===== src/rtl/dot_product_row_feeder_pkg.sv =====
// Shared types and constants for the dot-product row feeder and its address generator.
package dot_product_row_feeder_pkg;

    typedef enum logic [2:0] {
        S_IDLE   = 3'd0,
        S_CLEAR  = 3'd1,
        S_FETCH  = 3'd2,
        S_STREAM = 3'd3,
        S_DRAIN  = 3'd4,
        S_DONE   = 3'd5
    } state_t;

    localparam int TIMEOUT_DEFAULT = 1024;

    function automatic int pkg_w(input int ni);
        return 32 * ni;
    endfunction

endpackage


===== src/rtl/feeder_addr_gen.sv =====
// Latches a job's base addresses and package count, and tracks which package is
// streaming along with its current and prefetch read addresses.
module feeder_addr_gen #(
    parameter int ADDR_W = 10
) (
    input  logic              clk,
    input  logic              reset,
    input  logic              load,
    input  logic              advance,
    input  logic [ADDR_W-1:0] base_a,
    input  logic [ADDR_W-1:0] base_b,
    input  logic [31:0]       count,
    output logic [31:0]       count_q,
    output logic [31:0]       pkg_idx,
    output logic [ADDR_W-1:0] addr_a_cur,
    output logic [ADDR_W-1:0] addr_b_cur,
    output logic [ADDR_W-1:0] addr_a_next,
    output logic [ADDR_W-1:0] addr_b_next,
    output logic              last,
    output logic              zero_count
);

    localparam logic [ADDR_W-1:0] ONE = 1;

    logic [ADDR_W-1:0] base_a_q;
    logic [ADDR_W-1:0] base_b_q;
    logic [ADDR_W-1:0] idx_lo;

    always_ff @(posedge clk or negedge reset) begin
        if (!reset) begin
            base_a_q <= '0;
            base_b_q <= '0;
            count_q  <= '0;
            pkg_idx  <= '0;
        end else if (load) begin
            base_a_q <= base_a;
            base_b_q <= base_b;
            count_q  <= count;
            pkg_idx  <= '0;
        end else if (advance) begin
            pkg_idx <= pkg_idx + 32'd1;
        end
    end

    // Only the low bits of the counter feed the address, so rows wrap modulo 2^ADDR_W.
    assign idx_lo      = pkg_idx[ADDR_W-1:0];
    assign addr_a_cur  = base_a_q + idx_lo;
    assign addr_b_cur  = base_b_q + idx_lo;
    assign addr_a_next = base_a_q + idx_lo + ONE;
    assign addr_b_next = base_b_q + idx_lo + ONE;
    assign last        = (pkg_idx == count_q - 32'd1);
    assign zero_count  = (count_q == 32'd0);

endmodule


===== src/rtl/dot_product_row_feeder.sv =====
// Streams packages of two rows from synchronous memories into a dot-product unit,
// each package held two cycles, then collects the unit's result with a watchdog.
module dot_product_row_feeder
    import dot_product_row_feeder_pkg::*;
#(
    parameter int NI      = 8,
    parameter int ADDR_W  = 10,
    parameter int TIMEOUT = TIMEOUT_DEFAULT
) (
    input  logic                   clk,
    input  logic                   reset,
    input  logic                   start,
    input  logic [ADDR_W-1:0]      base_addr_a,
    input  logic [ADDR_W-1:0]      base_addr_b,
    input  logic [31:0]            no_of_multiples,
    output logic [ADDR_W-1:0]      mem_addr_a,
    output logic [ADDR_W-1:0]      mem_addr_b,
    input  logic [pkg_w(NI)-1:0]   mem_data_a,
    input  logic [pkg_w(NI)-1:0]   mem_data_b,
    output logic [pkg_w(NI)-1:0]   first_row_input,
    output logic [pkg_w(NI)-1:0]   second_row_input,
    output logic                   outsider_read_now,
    output logic [31:0]            dp_no_of_multiples,
    output logic                   dp_reset,
    input  logic                   finish,
    input  logic [31:0]            dot_product_output,
    output logic [31:0]            result,
    output logic                   result_valid,
    output logic                   busy,
    output logic                   timeout_err,
    output state_t                 dbg_state
);

    localparam int          PKG_W      = pkg_w(NI);
    localparam logic [31:0] DRAIN_LAST = 32'(TIMEOUT - 1);

    // Handshake: start is a one-cycle request taken only in IDLE; finish is a level
    // sampled only in DRAIN. Every other occurrence of either is ignored.

    state_t            state, state_nxt;
    logic              phase, phase_nxt;
    logic              load, advance, rd_cur, rd_next;
    logic              row_load, row_clear, capture, expire, zero_done;
    logic [31:0]       pkg_idx, count_q, drain_cnt;
    logic [ADDR_W-1:0] addr_a_cur, addr_b_cur, addr_a_next, addr_b_next;
    logic              last, zero_count;
    logic [PKG_W-1:0]  row_a, row_b;
    logic [31:0]       result_q;
    logic              timeout_q;

    feeder_addr_gen #(.ADDR_W(ADDR_W)) u_addr_gen (
        .clk         (clk),
        .reset       (reset),
        .load        (load),
        .advance     (advance),
        .base_a      (base_addr_a),
        .base_b      (base_addr_b),
        .count       (no_of_multiples),
        .count_q     (count_q),
        .pkg_idx     (pkg_idx),
        .addr_a_cur  (addr_a_cur),
        .addr_b_cur  (addr_b_cur),
        .addr_a_next (addr_a_next),
        .addr_b_next (addr_b_next),
        .last        (last),
        .zero_count  (zero_count)
    );

    always_ff @(posedge clk or negedge reset) begin
        if (!reset) begin
            state <= S_IDLE;
            phase <= 1'b0;
        end else begin
            state <= state_nxt;
            phase <= phase_nxt;
        end
    end

    // phase splits CLEAR, FETCH and STREAM into two-cycle units: address/upper half
    // first, data arrival/lower half second.
    always_comb begin
        state_nxt = state;
        phase_nxt = 1'b0;
        load      = 1'b0;
        advance   = 1'b0;
        rd_cur    = 1'b0;
        rd_next   = 1'b0;
        row_load  = 1'b0;
        row_clear = 1'b0;
        capture   = 1'b0;
        expire    = 1'b0;
        zero_done = 1'b0;
        case (state)
            S_IDLE: begin
                if (start) begin
                    load      = 1'b1;
                    state_nxt = S_CLEAR;
                end
            end
            S_CLEAR: begin
                phase_nxt = ~phase;
                if (phase) begin
                    zero_done = zero_count;
                    state_nxt = zero_count ? S_DONE : S_FETCH;
                end
            end
            S_FETCH: begin
                phase_nxt = ~phase;
                rd_cur    = ~phase;
                if (phase) begin
                    row_load  = 1'b1;
                    state_nxt = S_STREAM;
                end
            end
            S_STREAM: begin
                phase_nxt = ~phase;
                rd_next   = ~phase & ~last;
                if (phase) begin
                    if (last) begin
                        row_clear = 1'b1;
                        state_nxt = S_DRAIN;
                    end else begin
                        row_load = 1'b1;
                        advance  = 1'b1;
                    end
                end
            end
            S_DRAIN: begin
                if (finish) begin
                    capture   = 1'b1;
                    state_nxt = S_DONE;
                end else if (drain_cnt == DRAIN_LAST) begin
                    expire    = 1'b1;
                    state_nxt = S_DONE;
                end
            end
            S_DONE:  state_nxt = S_IDLE;
            default: state_nxt = S_IDLE;
        endcase
    end

    always_ff @(posedge clk or negedge reset) begin
        if (!reset) begin
            row_a     <= '0;
            row_b     <= '0;
            result_q  <= '0;
            timeout_q <= 1'b0;
            drain_cnt <= '0;
        end else begin
            if (row_load) begin
                row_a <= mem_data_a;
                row_b <= mem_data_b;
            end else if (row_clear) begin
                row_a <= '0;
                row_b <= '0;
            end
            if (capture) begin
                result_q <= dot_product_output;
            end else if (expire || zero_done) begin
                result_q <= '0;
            end
            if (load) begin
                timeout_q <= 1'b0;
            end else if (expire) begin
                timeout_q <= 1'b1;
            end
            drain_cnt <= (state == S_DRAIN) ? drain_cnt + 32'd1 : 32'd0;
        end
    end

    assign mem_addr_a = rd_cur ? addr_a_cur : (rd_next ? addr_a_next : '0);
    assign mem_addr_b = rd_cur ? addr_b_cur : (rd_next ? addr_b_next : '0);

    assign first_row_input    = row_a;
    assign second_row_input   = row_b;
    assign outsider_read_now  = (state == S_STREAM) && !phase && (pkg_idx == 32'd0);
    assign dp_no_of_multiples = count_q;
    // The consumer is also held clear for as long as our own reset is asserted.
    assign dp_reset           = (state == S_CLEAR) || !reset;
    assign result             = result_q;
    assign result_valid       = (state == S_DONE);
    assign busy               = (state != S_IDLE);
    assign timeout_err        = timeout_q;
    assign dbg_state          = state;

endmodule


===== config.mk =====
export PLATFORM = asap7
export DESIGN_NAME = dot_product_row_feeder
export DESIGN_NICKNAME = d
export VERILOG_FILES = /design/src/rtl/dot_product_row_feeder_pkg.sv /design/src/rtl/feeder_addr_gen.sv /design/src/rtl/dot_product_row_feeder.sv
export SDC_FILE = /design/constraint.sdc
export NUM_CORES = 1
export LEC_CHECK = 0
export ABC_AREA = 1
export BUFFER_PORTS_ARGS = -buffer_cell BUFx2_ASAP7_75t_R
export CAP_MARGIN = 10
export CORE_AREA = 1 1 40.6 40.8
export CORNER = BC
export CTS_CLUSTER_DIAMETER = 50
export DETAILED_ROUTE_END_ITERATION = 8
export DIE_AREA = 0 0 41.6 41.8
export GPL_ROUTABILITY_DRIVEN = 0
export SLEW_MARGIN = 20
export SYNTH_ARGS = -nofsm -noshare
export SYNTH_HDL_FRONTEND = slang
export SYNTH_SLANG_ARGS = --single-unit

===== constraint.sdc =====
# times in ps, capacitances in fF
create_clock -name clk -period 960 [get_ports clk]
set_input_delay 48 -clock clk [delete_from_list [all_inputs] [get_ports clk]]
set_output_delay 48 -clock clk [all_outputs]
set_load 2 [all_outputs]

==> results.toml, run 1 <==
[setup_path]
cp.arrival_ps = 608
critPathMaxStageDelay_ps = 70
crit_chain = "NAND2x2 -> NOR2x2 -> NAND2x2 -> NOR2x2 -> NAND2x2 -> XOR2x1 -> NOR2x1 -> NAND2x1 -> NOR2x1 -> NAND2x1 -> NOR2x1 -> AOI21x1 -> OAI21x1 -> BUFx6f -> BUFx3 -> OAI21x1"
path_buf_inv = 2
cp.required_ps = 1018
cp_top_family = "simple AND/OR/NAND/NOR gates"
end_kind = "register"
crit_type = "register to register"
crit_path_max_fanout = 86
start_kind = "register"
crit_slowest_cell = "BUFx3"

[sta]
relSlewSlack_pct = 20.7
timing.setup.tns_ps = 0
min_period_ps = 550
final_hold_viol_count = 0
holdWs_ps = 6.13
period_share_pct = 57.2
maxSlewViolCount = 0
tightest_slew_ps = 254
setup_ws_ps = 410
fmax_mhz = 1820
setup_viol = 0
clock_skew_ps = 10.4
rsz0062_at_grt = "false"

[floorplan]
std_cell_rows = 147
core_um2 = 1570
die_y_um = 41.8
initial_core_util_pct = 33.8
io_pins = 1204
dieArea_um2 = 1740
die_x_um = 41.6

[detailed_routing]
routed_wl_um = 17500
vias = 47700
viasPerCell = 6.07
drt-wirelength-per-cell_um = 2.23
ant_nets = 0
drtIter0Drc = 823
drcViolationCount = 0
firstDrtPassIters = 5

[place]
io_buffers = 1203
pre_cts_ws_ps = 441
dp_hpwl_um = 13000

[synth]
netlist.area_leader.share_pct = 47.5
ys_ff_latch = 665
syn_area_per_cell_um2 = 0.132
synthCells = 4023
yosys-top-cells-area = "DFFASRHQNx1 47%, NAND2x1 12%, OAI21x1 12%"
seq_area_frac_synth_pct = 47.5
ys_warn_count = 1
synth_top_area_cell = "DFFASRHQNx1"
synth_area_um2 = 531
yosysUniqueCellTypes = 36

[layout]
post-route-util_pct = 49.7
drive_gt1_share_pct = 42.1
area_growth_pct = 46.9
diodes = 0
finalNetCount = 8065

[global_route]
grt_pass1_wl_um = 24900
grt_pass1_vias = 42000
grt_max_degree = 103
overflow = 0
grt_usage_pct = 11.6

[clocking]
cts.clk_slew.worst_paths_ps = 17
htree_levels = 2
cts_resized = 0
insertion_delay_ps = 79
cts.sinks = 665
cts-buffers-inserted = 39
cts_tree = "built"
cts_root_buf = "BUFx8"
postCtsSetupRepairBufs = 0
clockBufferDepth = 3

[status]
outcome = "completed"

[min_path]
hp-class = "input pin to register"

[pwr]
powerDensity_nw_per_um2 = 6700
p_leak_nw = 381
total_power_mw = 5.23
ir_worst_vdd_v = 0.00205

[flow_run]
drv_cap = 0
[worst register-to-register path, stage delays in order, from the launching register on]
cell         delay, ps
DFFASRHQNx1         65
NAND2x2             26
NOR2x2              27
NAND2x2             30
NOR2x2              24
NAND2x2             16
XOR2x1              20
NOR2x1              11
NAND2x1             11
NOR2x1              11
NAND2x1             10
NOR2x1               9
AOI21x1             28
OAI21x1             36
BUFx6f              43
BUFx3              103
OAI21x1             63
[Yosys cell counts]
cell	n
BUFx2	106
OR2x2	8
NOR2x2	5
NOR2x1	153
NAND3x1	21
AND4x1	18
INVx1	1240
FAx1	3
MAJx2	1
AND2x2	32
INVx2	1
AO22x1	1
OA211x2	4
AND5x1	6
OAI22x1	33
NAND2x1	742
DFFASRHQNx1	665
AOI21x1	44
XNOR2x2	34
NAND2x2	6
OA21x2	25
BUFx3	9
OR5x1	3
XOR2x2	65
BUFx12f	53
OAI21x1	546
AND3x1	92
AOI22x1	1
AO21x1	73
TIEHIx1	1
BUFx6f	2
XOR2x1	2
OR3x1	3
NOR3x1	11
AOI211x1	3
OR4x1	11
[report_power, final]
part	internal (mW)	switching, mW	total [mW]
clock	0.439	0.411	0.850
sequential	1.33	0.193	1.53
combinational	1.19	1.66	2.85
total	2.97	2.26	5.23
[per-stage QoR]
stage          cells  cell area (um2)
5_1_grt         7858              780
4_1_cts         7433              748
6_report        7858              780
3_5_place_dp    6124              639
2_1_floorplan   4687              560
3_3_place_gp    6122              639
[cells in the final DEF (no fill, tap or decap), drive strengths merged]
| master | n |
|---|---|
| OR5 | 3 |
| AOI21 | 44 |
| OA211 | 4 |
| XNOR2 | 34 |
| AO21 | 73 |
| AND5 | 6 |
| INV | 1248 |
| BUF | 2959 |
| NOR2 | 158 |
| AND3 | 92 |
| FA | 3 |
| CKINVDC | 7 |
| NAND3 | 21 |
| NAND2 | 748 |
| OAI22 | 33 |
| MAJ | 1 |
| OR3 | 3 |
| AND4 | 18 |
| OA21 | 25 |
| OR4 | 11 |
| AOI22 | 1 |
| AOI211 | 3 |
| AND2 | 32 |
| TIEHI | 665 |
| DFFASRHQN | 665 |
| OAI21 | 546 |
| XOR2 | 67 |
| AO22 | 1 |
| OR2 | 8 |
| NOR3 | 11 |
[flip-flops by register name (all words and copies together), names as in the netlist]
register             cells
first_row_input        256
second_row_input       256
drain_cnt               32
result                  32
u_addr_gen.count_q      32
u_addr_gen.pkg_idx      32
u_addr_gen.base_a_q     10
u_addr_gen.base_b_q     10
dbg_state                3
phase                    1
timeout_err              1
[layout make-up]
class	instances	area [um2]
inverters	1241	54.3
clock buffers	55	14.6
flip-flops and latches	665	252
fillers	7730	789
multi-input cells	1946	202
tie cells	665	29.1
clock inverters	14	3.15
well taps	368	10.7
repair buffers	2904	214
[per-layer routing]
| metal | routed length [um] | track usage [%] | vias up | share of wire, % |
|---|---|---|---|---|
| M1 | - | - | 17900 | - |
| M2 | 5400 | 23.4 | 25400 | 31 |
| M3 | 8270 | 22.6 | 3488 | 47 |
| M4 | 2740 | 6.48 | 922 | 16 |
| M5 | 1120 | 4.90 | 8 | 6.4 |
| M6 | 5 | 0.0322 | 0 | 0.028 |
| M7 | 0 | 0 | - | 0 |
[path summary, 6_finish.rpt]
check	start	endpoint	slack, ps	depth (start not counted)
worst max register to register	u_addr_gen.count_q[1]	first_row_input[119]	410	16
min in group asynchronous	reset	second_row_input[179]	22	4
max in group asynchronous	reset	first_row_input[13]	716	6
worst max-delay path	u_addr_gen.count_q[1]	first_row_input[119]	410	16
worst min register to register	result[16]	result[16]	38	1
worst min-delay path	mem_data_a[42]	first_row_input[42]	6	5
[cell families after synthesis]
group                    Yosys count  share of synthesized area (%)
adder cells (fa/ha/maj)            4                          0.140
flip-flops                       665                           47.5
buffers and inverters           1411                           14.5
XOR/XNOR                         101                           3.06
AND/OR/NAND/NOR                 1111                           19.0
AO/OA/AOI/OAI                    730                           15.8
other                              1                        0.00824
[repair_timing]
action	CTS	global route
setup endpoints to repair	0	0
hold buffers	1240	418
hold endpoints to repair	624	192
(Power assumes the default switching activity.)
==> run 2, diff against run 1 <==
--- a/config.mk
+++ b/config.mk
@@ -5,14 +5,14 @@
 export SDC_FILE = /design/constraint.sdc
 export NUM_CORES = 1
 export LEC_CHECK = 0
-export ABC_AREA = 1
+export ABC_AREA = 0
 export BUFFER_PORTS_ARGS = -buffer_cell BUFx2_ASAP7_75t_R
 export CAP_MARGIN = 10
-export CORE_AREA = 1 1 40.6 40.8
+export CORE_AREA = 1 1 39.8 40
 export CORNER = BC
 export CTS_CLUSTER_DIAMETER = 50
 export DETAILED_ROUTE_END_ITERATION = 8
-export DIE_AREA = 0 0 41.6 41.8
+export DIE_AREA = 0 0 40.8 41
 export GPL_ROUTABILITY_DRIVEN = 0
 export SLEW_MARGIN = 20
 export SYNTH_ARGS = -nofsm -noshare
==> constraint.sdc (replaced) <==
# times in ps, capacitances in fF
create_clock -name clk -period 490 [get_ports clk]
set_input_delay 24.5 -clock clk [delete_from_list [all_inputs] [get_ports clk]]
set_output_delay 24.5 -clock clk [all_outputs]
set_load 2 [all_outputs]
==> results.toml, run 2 <==
[pwr]
power_switching_mw = 1.25
p_leak_nw = 411
comb_power_share_pct = 23.1
powerDensity_nw_per_um2 = 5620
clock_power_share_pct = 39.2
ir_worst_vdd_v = 0.00379
power_frac_seq_pct = 37.8
swShare_pct = 29.0
p_int_mw = 3.05

[synth]
netlist.area_leader.share_pct = 53.3
seq_area_frac_synth_pct = 53.3
synth_area_um2 = 473
synth_top_area_cell = "DFFASRHQNx1"
synth_xor_area_share_pct = 3.02
yosysUniqueCellTypes = 44
synth_async_sr_flop_share_pct = 100
yosys-top-cells-area = "DFFASRHQNx1 53%, AND3x1 11%, AO21x1 9.6%"
synth.most_common_cell = "DFFASRHQNx1"
syn_area_per_cell_um2 = 0.145
synthTopCellsByCount = "665 x DFFASRHQNx1, 611 x AND3x1, 610 x INVx1, 521 x AO21x1, 200 x BUFx2"
ys_warn_count = 1
synthCells = 3268
synth-compound-area-share_pct = 15.1
synth_fa_ha_area_share_pct = 0.545
ys_ff_latch = 665
synth-simple-area-share_pct = 17.3
synth_comb_area_leader = "simple AND/OR/NAND/NOR gates"
ys.flop_type = "DFFASRHQNx1"

[layout]
finalNetCount = 7828
area_growth_pct = 61.7
nFillCells = 6948
diodes = 0
multi_input_area_um2 = 170
finalNonFillerCells = 7614
post-route-util_pct = 50.8
seq_area_um2 = 252
drive_gt1_share_pct = 53.5
final_cell_mix = "3419 x BUFx2, 665 x DFFASRHQNx1, 665 x TIEHIx1, 610 x INVx1, 610 x AND3x1"
final_common_cell = "BUFx2"

[setup_path]
regToRegSetupSlack_ps = 26
end_kind = "output pin"
cp.required_ps = 466
crit_path_max_fanout = 80
start_kind = "register"
cp.arrival_ps = 455
r2r_cells = 14
critPathMaxStageDelay_ps = 57
crit_chain = "AND5x1 -> AND4x2 -> AND4x2 -> NAND2x1 -> OA211x2 -> AND5x2 -> AOI21x1 -> BUFx6f -> AND4x1 -> BUFx2"
cpMostUsedCell = "AND4x2"
crit_type = "register to output pin"
crit_slowest_cell = "DFFASRHQNx1"

[sta]
min_period_ps = 479
final_hold_viol_count = 0
maxSlewViolCount = 0
rsz0062_at_grt = "true"
fmax_mhz = 2090
relSlewSlack_pct = 27.1
clock_skew_ps = 11.0
holdWs_ps = 3.60
setup_viol = 0
period_share_pct = 97.9
tightest_slew_ps = 233
setup_ws_ps = 10.5

[floorplan]
std_cell_rows = 144
initial_core_util_pct = 31.4
dieArea_um2 = 1670
die_y_um = 41
die_x_um = 40.8
core_um2 = 1510
io_pins = 1204

[place]
pre_cts_ws_ps = 65.4
dp_hpwl_um = 13100
io_buffers = 1203
dp.cells = 5304

[clocking]
cts.sinks = 665
cts-buffers-inserted = 39
htree_levels = 2
cts.clk_slew.worst_paths_ps = 14
cts_root_buf = "BUFx8"
clockBufferDepth = 3
cts_tree = "built"
insertion_delay_ps = 80

[detailed_routing]
wl_m3_um = 8690
ant_nets = 0
drt-wirelength-per-cell_um = 2.55
firstDrtPassIters = 6
routed_wl_um = 19400
vias = 51300
viasPerCell = 6.73
m4_length_um = 3540
wl_m2_um = 6020
drcViolationCount = 0
drtIter0Drc = 1281

[global_route]
grt_pass1_wl_um = 25500
grt_usage_pct = 12.5
grt_pass1_vias = 39500
grt_max_degree = 115
overflow = 0

[min_path]
hp-class = "input pin to register"
whs_path_depth = 6

[status]
outcome = "completed"

[flow_run]
drv_cap = 0
==> run 2: changes by cell type after synthesis, moves of 31 or more <==
| cell | before | now |
|---|---|---|
| OAI22x1 | 33 | 0 |
| XOR2x2 | 65 | 34 |
| BUFx2 | 106 | 200 |
| OAI21x1 | 546 | 35 |
| OR3x1 | 3 | 46 |
| NOR2x1 | 153 | 27 |
| NAND2x1 | 742 | 35 |
| AO21x1 | 73 | 521 |
| AO32x1 | 0 | 34 |
| AO21x2 | 0 | 60 |
| INVx1 | 1240 | 610 |
| AND3x1 | 92 | 611 |
==> run 2: worst paths after layout <==
path	start	to
max	u_addr_gen.count_q[11]	mem_addr_b[2]
min	mem_data_a[225]	first_row_input[225]
max reg2reg	u_addr_gen.count_q[11]	first_row_input[34]
min reg2reg	timeout_err	timeout_err
max in group asynchronous	reset	result[0]
min in group asynchronous	reset	u_addr_gen.base_b_q[2]
==> run 2: metal layers <==
layer | GRT usage [%] | vias up | share of wire [%]
M1 | - | 18000 | -
M2 | 26.7 | 27100 | 31
M3 | 22.5 | 5282 | 45
M4 | 8.31 | 862 | 18
M5 | 4.46 | 6 | 5.8
M6 | 0.0334 | 4 | 0.052
M7 | 0 | - | 0
==> run 2: cell type report <==
class,instances,share of cell area [%]
flip-flops and latches,665,32.9
tie cells,665,3.80
multi-input cells,1744,22.2
clock inverters,10,0.253
well taps,361,1.38
repair buffers,3500,33.9
clock buffers,59,2.01
inverters,610,3.49
==> run 2: critical path: cells and delay by family (launching register included) <==
kind	cells	cell delay [ps]
DFF	1	57
buffers and inverters	2	42
AOI/OAI and AO/OA	2	47
and+or+nand+nor	6	185
==> run 2: logic make-up (layout without fill, tap and decap cells) <==
kind of cell / count (synthesis) / in the layout
buf+inv: 858 / 4179
flops: 665 / 665
xor+xnor: 89 / 89
other cells: 1 / 665
simple gates: 900 / 900
compound gates: 737 / 737
fa+ha+maj: 18 / 18
==> run 2: what timing repair did <==
action | in CTS | in global routing
endpoints found under the setup margin | 20 | 16
hold endpoints to repair | 691 | 364
hold buffers | 1079 | 1132
setup buffers | 13 | 12
==> run 2: power by group through the flow <==
stage	clock (mW)	combinational, mW	sequential [mW]
floorplan	0	0.296	1.66
global route	1.75	1.03	1.63
global placement	0	0.591	1.66
finish	1.69	0.993	1.62
detailed placement	0	0.593	1.66
CTS	1.70	0.771	1.62
==> run 2: per-stage QoR <==
| step | total power, mW | instance area, um2 | TNS (ps) |
|---|---|---|---|
| after floorplan | 1.95 | 502 | 0 |
| after global placement | 2.25 | 583 | 0 |
| after detailed placement | 2.25 | 583 | 0 |
| after CTS | 4.09 | 680 | -1.32 |
| after global routing | 4.41 | 765 | -3.67 |
| final | 4.30 | 765 | 0 |
==> run 3, diff against run 2 <==
--- a/config.mk
+++ b/config.mk
@@ -8,11 +8,11 @@
 export ABC_AREA = 0
 export BUFFER_PORTS_ARGS = -buffer_cell BUFx2_ASAP7_75t_R
 export CAP_MARGIN = 10
-export CORE_AREA = 1 1 39.8 40
+export CORE_AREA = 1 1 40.1 40.3
 export CORNER = BC
 export CTS_CLUSTER_DIAMETER = 50
 export DETAILED_ROUTE_END_ITERATION = 8
-export DIE_AREA = 0 0 40.8 41
+export DIE_AREA = 0 0 41.1 41.3
 export GPL_ROUTABILITY_DRIVEN = 0
 export SLEW_MARGIN = 20
 export SYNTH_ARGS = -nofsm -noshare
==> constraint.sdc (replaced) <==
# times in ps, capacitances in fF
create_clock -name clk -period 518 [get_ports clk]
set_input_delay 25.9 -clock clk [delete_from_list [all_inputs] [get_ports clk]]
set_output_delay 25.9 -clock clk [all_outputs]
set_load 2 [all_outputs]
==> results.toml, run 3 (synthesis results as in run 2) <==
[status]
outcome = "completed"

[sta]
timing.setup.tns_ps = 0
relSlewSlack_pct = 28.5
setup_viol = 0
maxSlewViolCount = 0
fmax_mhz = 2000
final_hold_viol_count = 0
period_share_pct = 96.5
rsz0062_at_grt = "false"
clock_skew_ps = 9.84
min_period_ps = 500
tightest_slew_ps = 229
setup_ws_ps = 18.0

[setup_path]
r2r_cells = 14
cp.required_ps = 492
end_kind = "output pin"
cp.arrival_ps = 474
crit_path_max_fanout = 42
start_kind = "register"
crit_type = "register to output pin"

[layout]
nFillCells = 6972
multi_input_area_um2 = 170
diodes = 0
area_growth_pct = 61.3
final_common_cell = "BUFx2"
seq_area_um2 = 252
finalNetCount = 7829
final_cell_mix = "3422 x BUFx2, 665 x DFFASRHQNx1, 665 x TIEHIx1, 610 x INVx1, 610 x AND3x1"
drive_gt1_share_pct = 53.5
finalNonFillerCells = 7618
post-route-util_pct = 50.0

[pwr]
comb_power_share_pct = 23.3
p_leak_nw = 408
clock_power_share_pct = 38.7
power_frac_seq_pct = 38.1
total_power_mw = 4.03
swShare_pct = 29.8
ir_worst_vdd_v = 0.00314
power_switching_mw = 1.20
powerDensity_nw_per_um2 = 5280
p_int_mw = 2.83

[global_route]
overflow = 0
grt_pass1_vias = 39100
grt_pass1_wl_um = 25400
grt_max_degree = 104
grt_usage_pct = 12.1

[min_path]
hp-class = "input pin to register"
whs_path_depth = 6

[floorplan]
dieArea_um2 = 1700
die_x_um = 41.1
die_y_um = 41.3
std_cell_rows = 145
initial_core_util_pct = 31.0
core_um2 = 1530
io_pins = 1204

[clocking]
cts_tree = "built"
cts_root_buf = "BUFx8"
cts-buffers-inserted = 39
insertion_delay_ps = 78
htree_levels = 2
cts.sinks = 665
clockBufferDepth = 3
cts.clk_slew.worst_paths_ps = 17

[flow_run]
drv_cap = 0

[detailed_routing]
firstDrtPassIters = 4
wl_m3_um = 8700
viasPerCell = 6.69
drt-wirelength-per-cell_um = 2.51
drtIter0Drc = 1022
wl_m2_um = 5870
ant_nets = 0
m4_length_um = 3400
vias = 51000
drcViolationCount = 0
routed_wl_um = 19100

[place]
pre_cts_ws_ps = 96.5
dp.cells = 5323
io_buffers = 1203
dp_hpwl_um = 13000
run 3: cell count changes in the layout (fill, tap and decap cells not counted), moves of 2 or more:
cell     before   now
BUFx12        9     3
BUFx2      3419  3422
INVx5         1     3
BUFx16f      41    38
BUFx3        58    55
BUFx8         9    11
INVx3         2     9
run 3: power by group through the flow:
stage | Sequential, mW | Clock [mW] | Combinational [mW]
2_1_floorplan | 1.57 | 0 | 0.280
3_3_place_gp | 1.57 | 0 | 0.558
3_5_place_dp | 1.57 | 0 | 0.559
4_1_cts | 1.54 | 1.56 | 0.731
5_1_grt | 1.54 | 1.62 | 0.972
6_report | 1.54 | 1.56 | 0.938
run 3: worst paths after layout:
path                                       start               endpoint  slack (ps)
setup / recovery           u_addr_gen.count_q[1]          mem_addr_b[9]          18
hold / removal                   mem_data_b[195]  second_row_input[195]           4
setup reg to reg           u_addr_gen.count_q[1]    second_row_input[7]          44
hold reg to reg                      timeout_err            timeout_err          40
max in group asynchronous                  reset    first_row_input[33]         401
min in group asynchronous                  reset     first_row_input[6]           5
run 3: final cells by class:
cell class	instances	area share, %
Sequential cell	665	33.0
Clock buffer	51	1.84
Inverter	610	3.49
Tie cell	665	3.81
Multi-Input combinational cell	1744	22.3
Tap cell	363	1.39
Clock inverter	19	0.355
Timing Repair Buffer	3501	33.8
run 3: through the flow:
step	hold WS [ps]	area, um2
after floorplan	9.00	502
after global placement	40.0	584
after detailed placement	40.2	584
after CTS	-40.6	680
after global routing	-0.969	764
final	4.01	764
run 3: repair_timing:
| item | in CTS | in global routing |
|---|---|---|
| endpoints found under the hold margin | 692 | 364 |
| hold buffers | 1080 | 1138 |
| setup buffers | 0 | 5 |
| setup endpoints to repair | 0 | 11 |
run 3: metal layers:
metal / part of all wire (%) / vias up / global-route usage (%)
M7: 0.031 / - / 0
M6: 0.15 / 10 / 0.181
M5: 5.9 / 24 / 4.84
M4: 18 / 906 / 8.08
M3: 45 / 5085 / 21.7
M2: 31 / 27000 / 25.7
M1: - / 18000 / -
run 3: critical path: stages (launching register included):
cell         delay [ps]
DFFASRHQNx1          64
AND5x2               44
BUFx3                21
AND4x1               23
XNOR2x2              21
AND5x1               28
OA211x2              21
AND5x2               39
AOI21x1              24
BUFx4                40
AND3x1               25
BUFx2                16
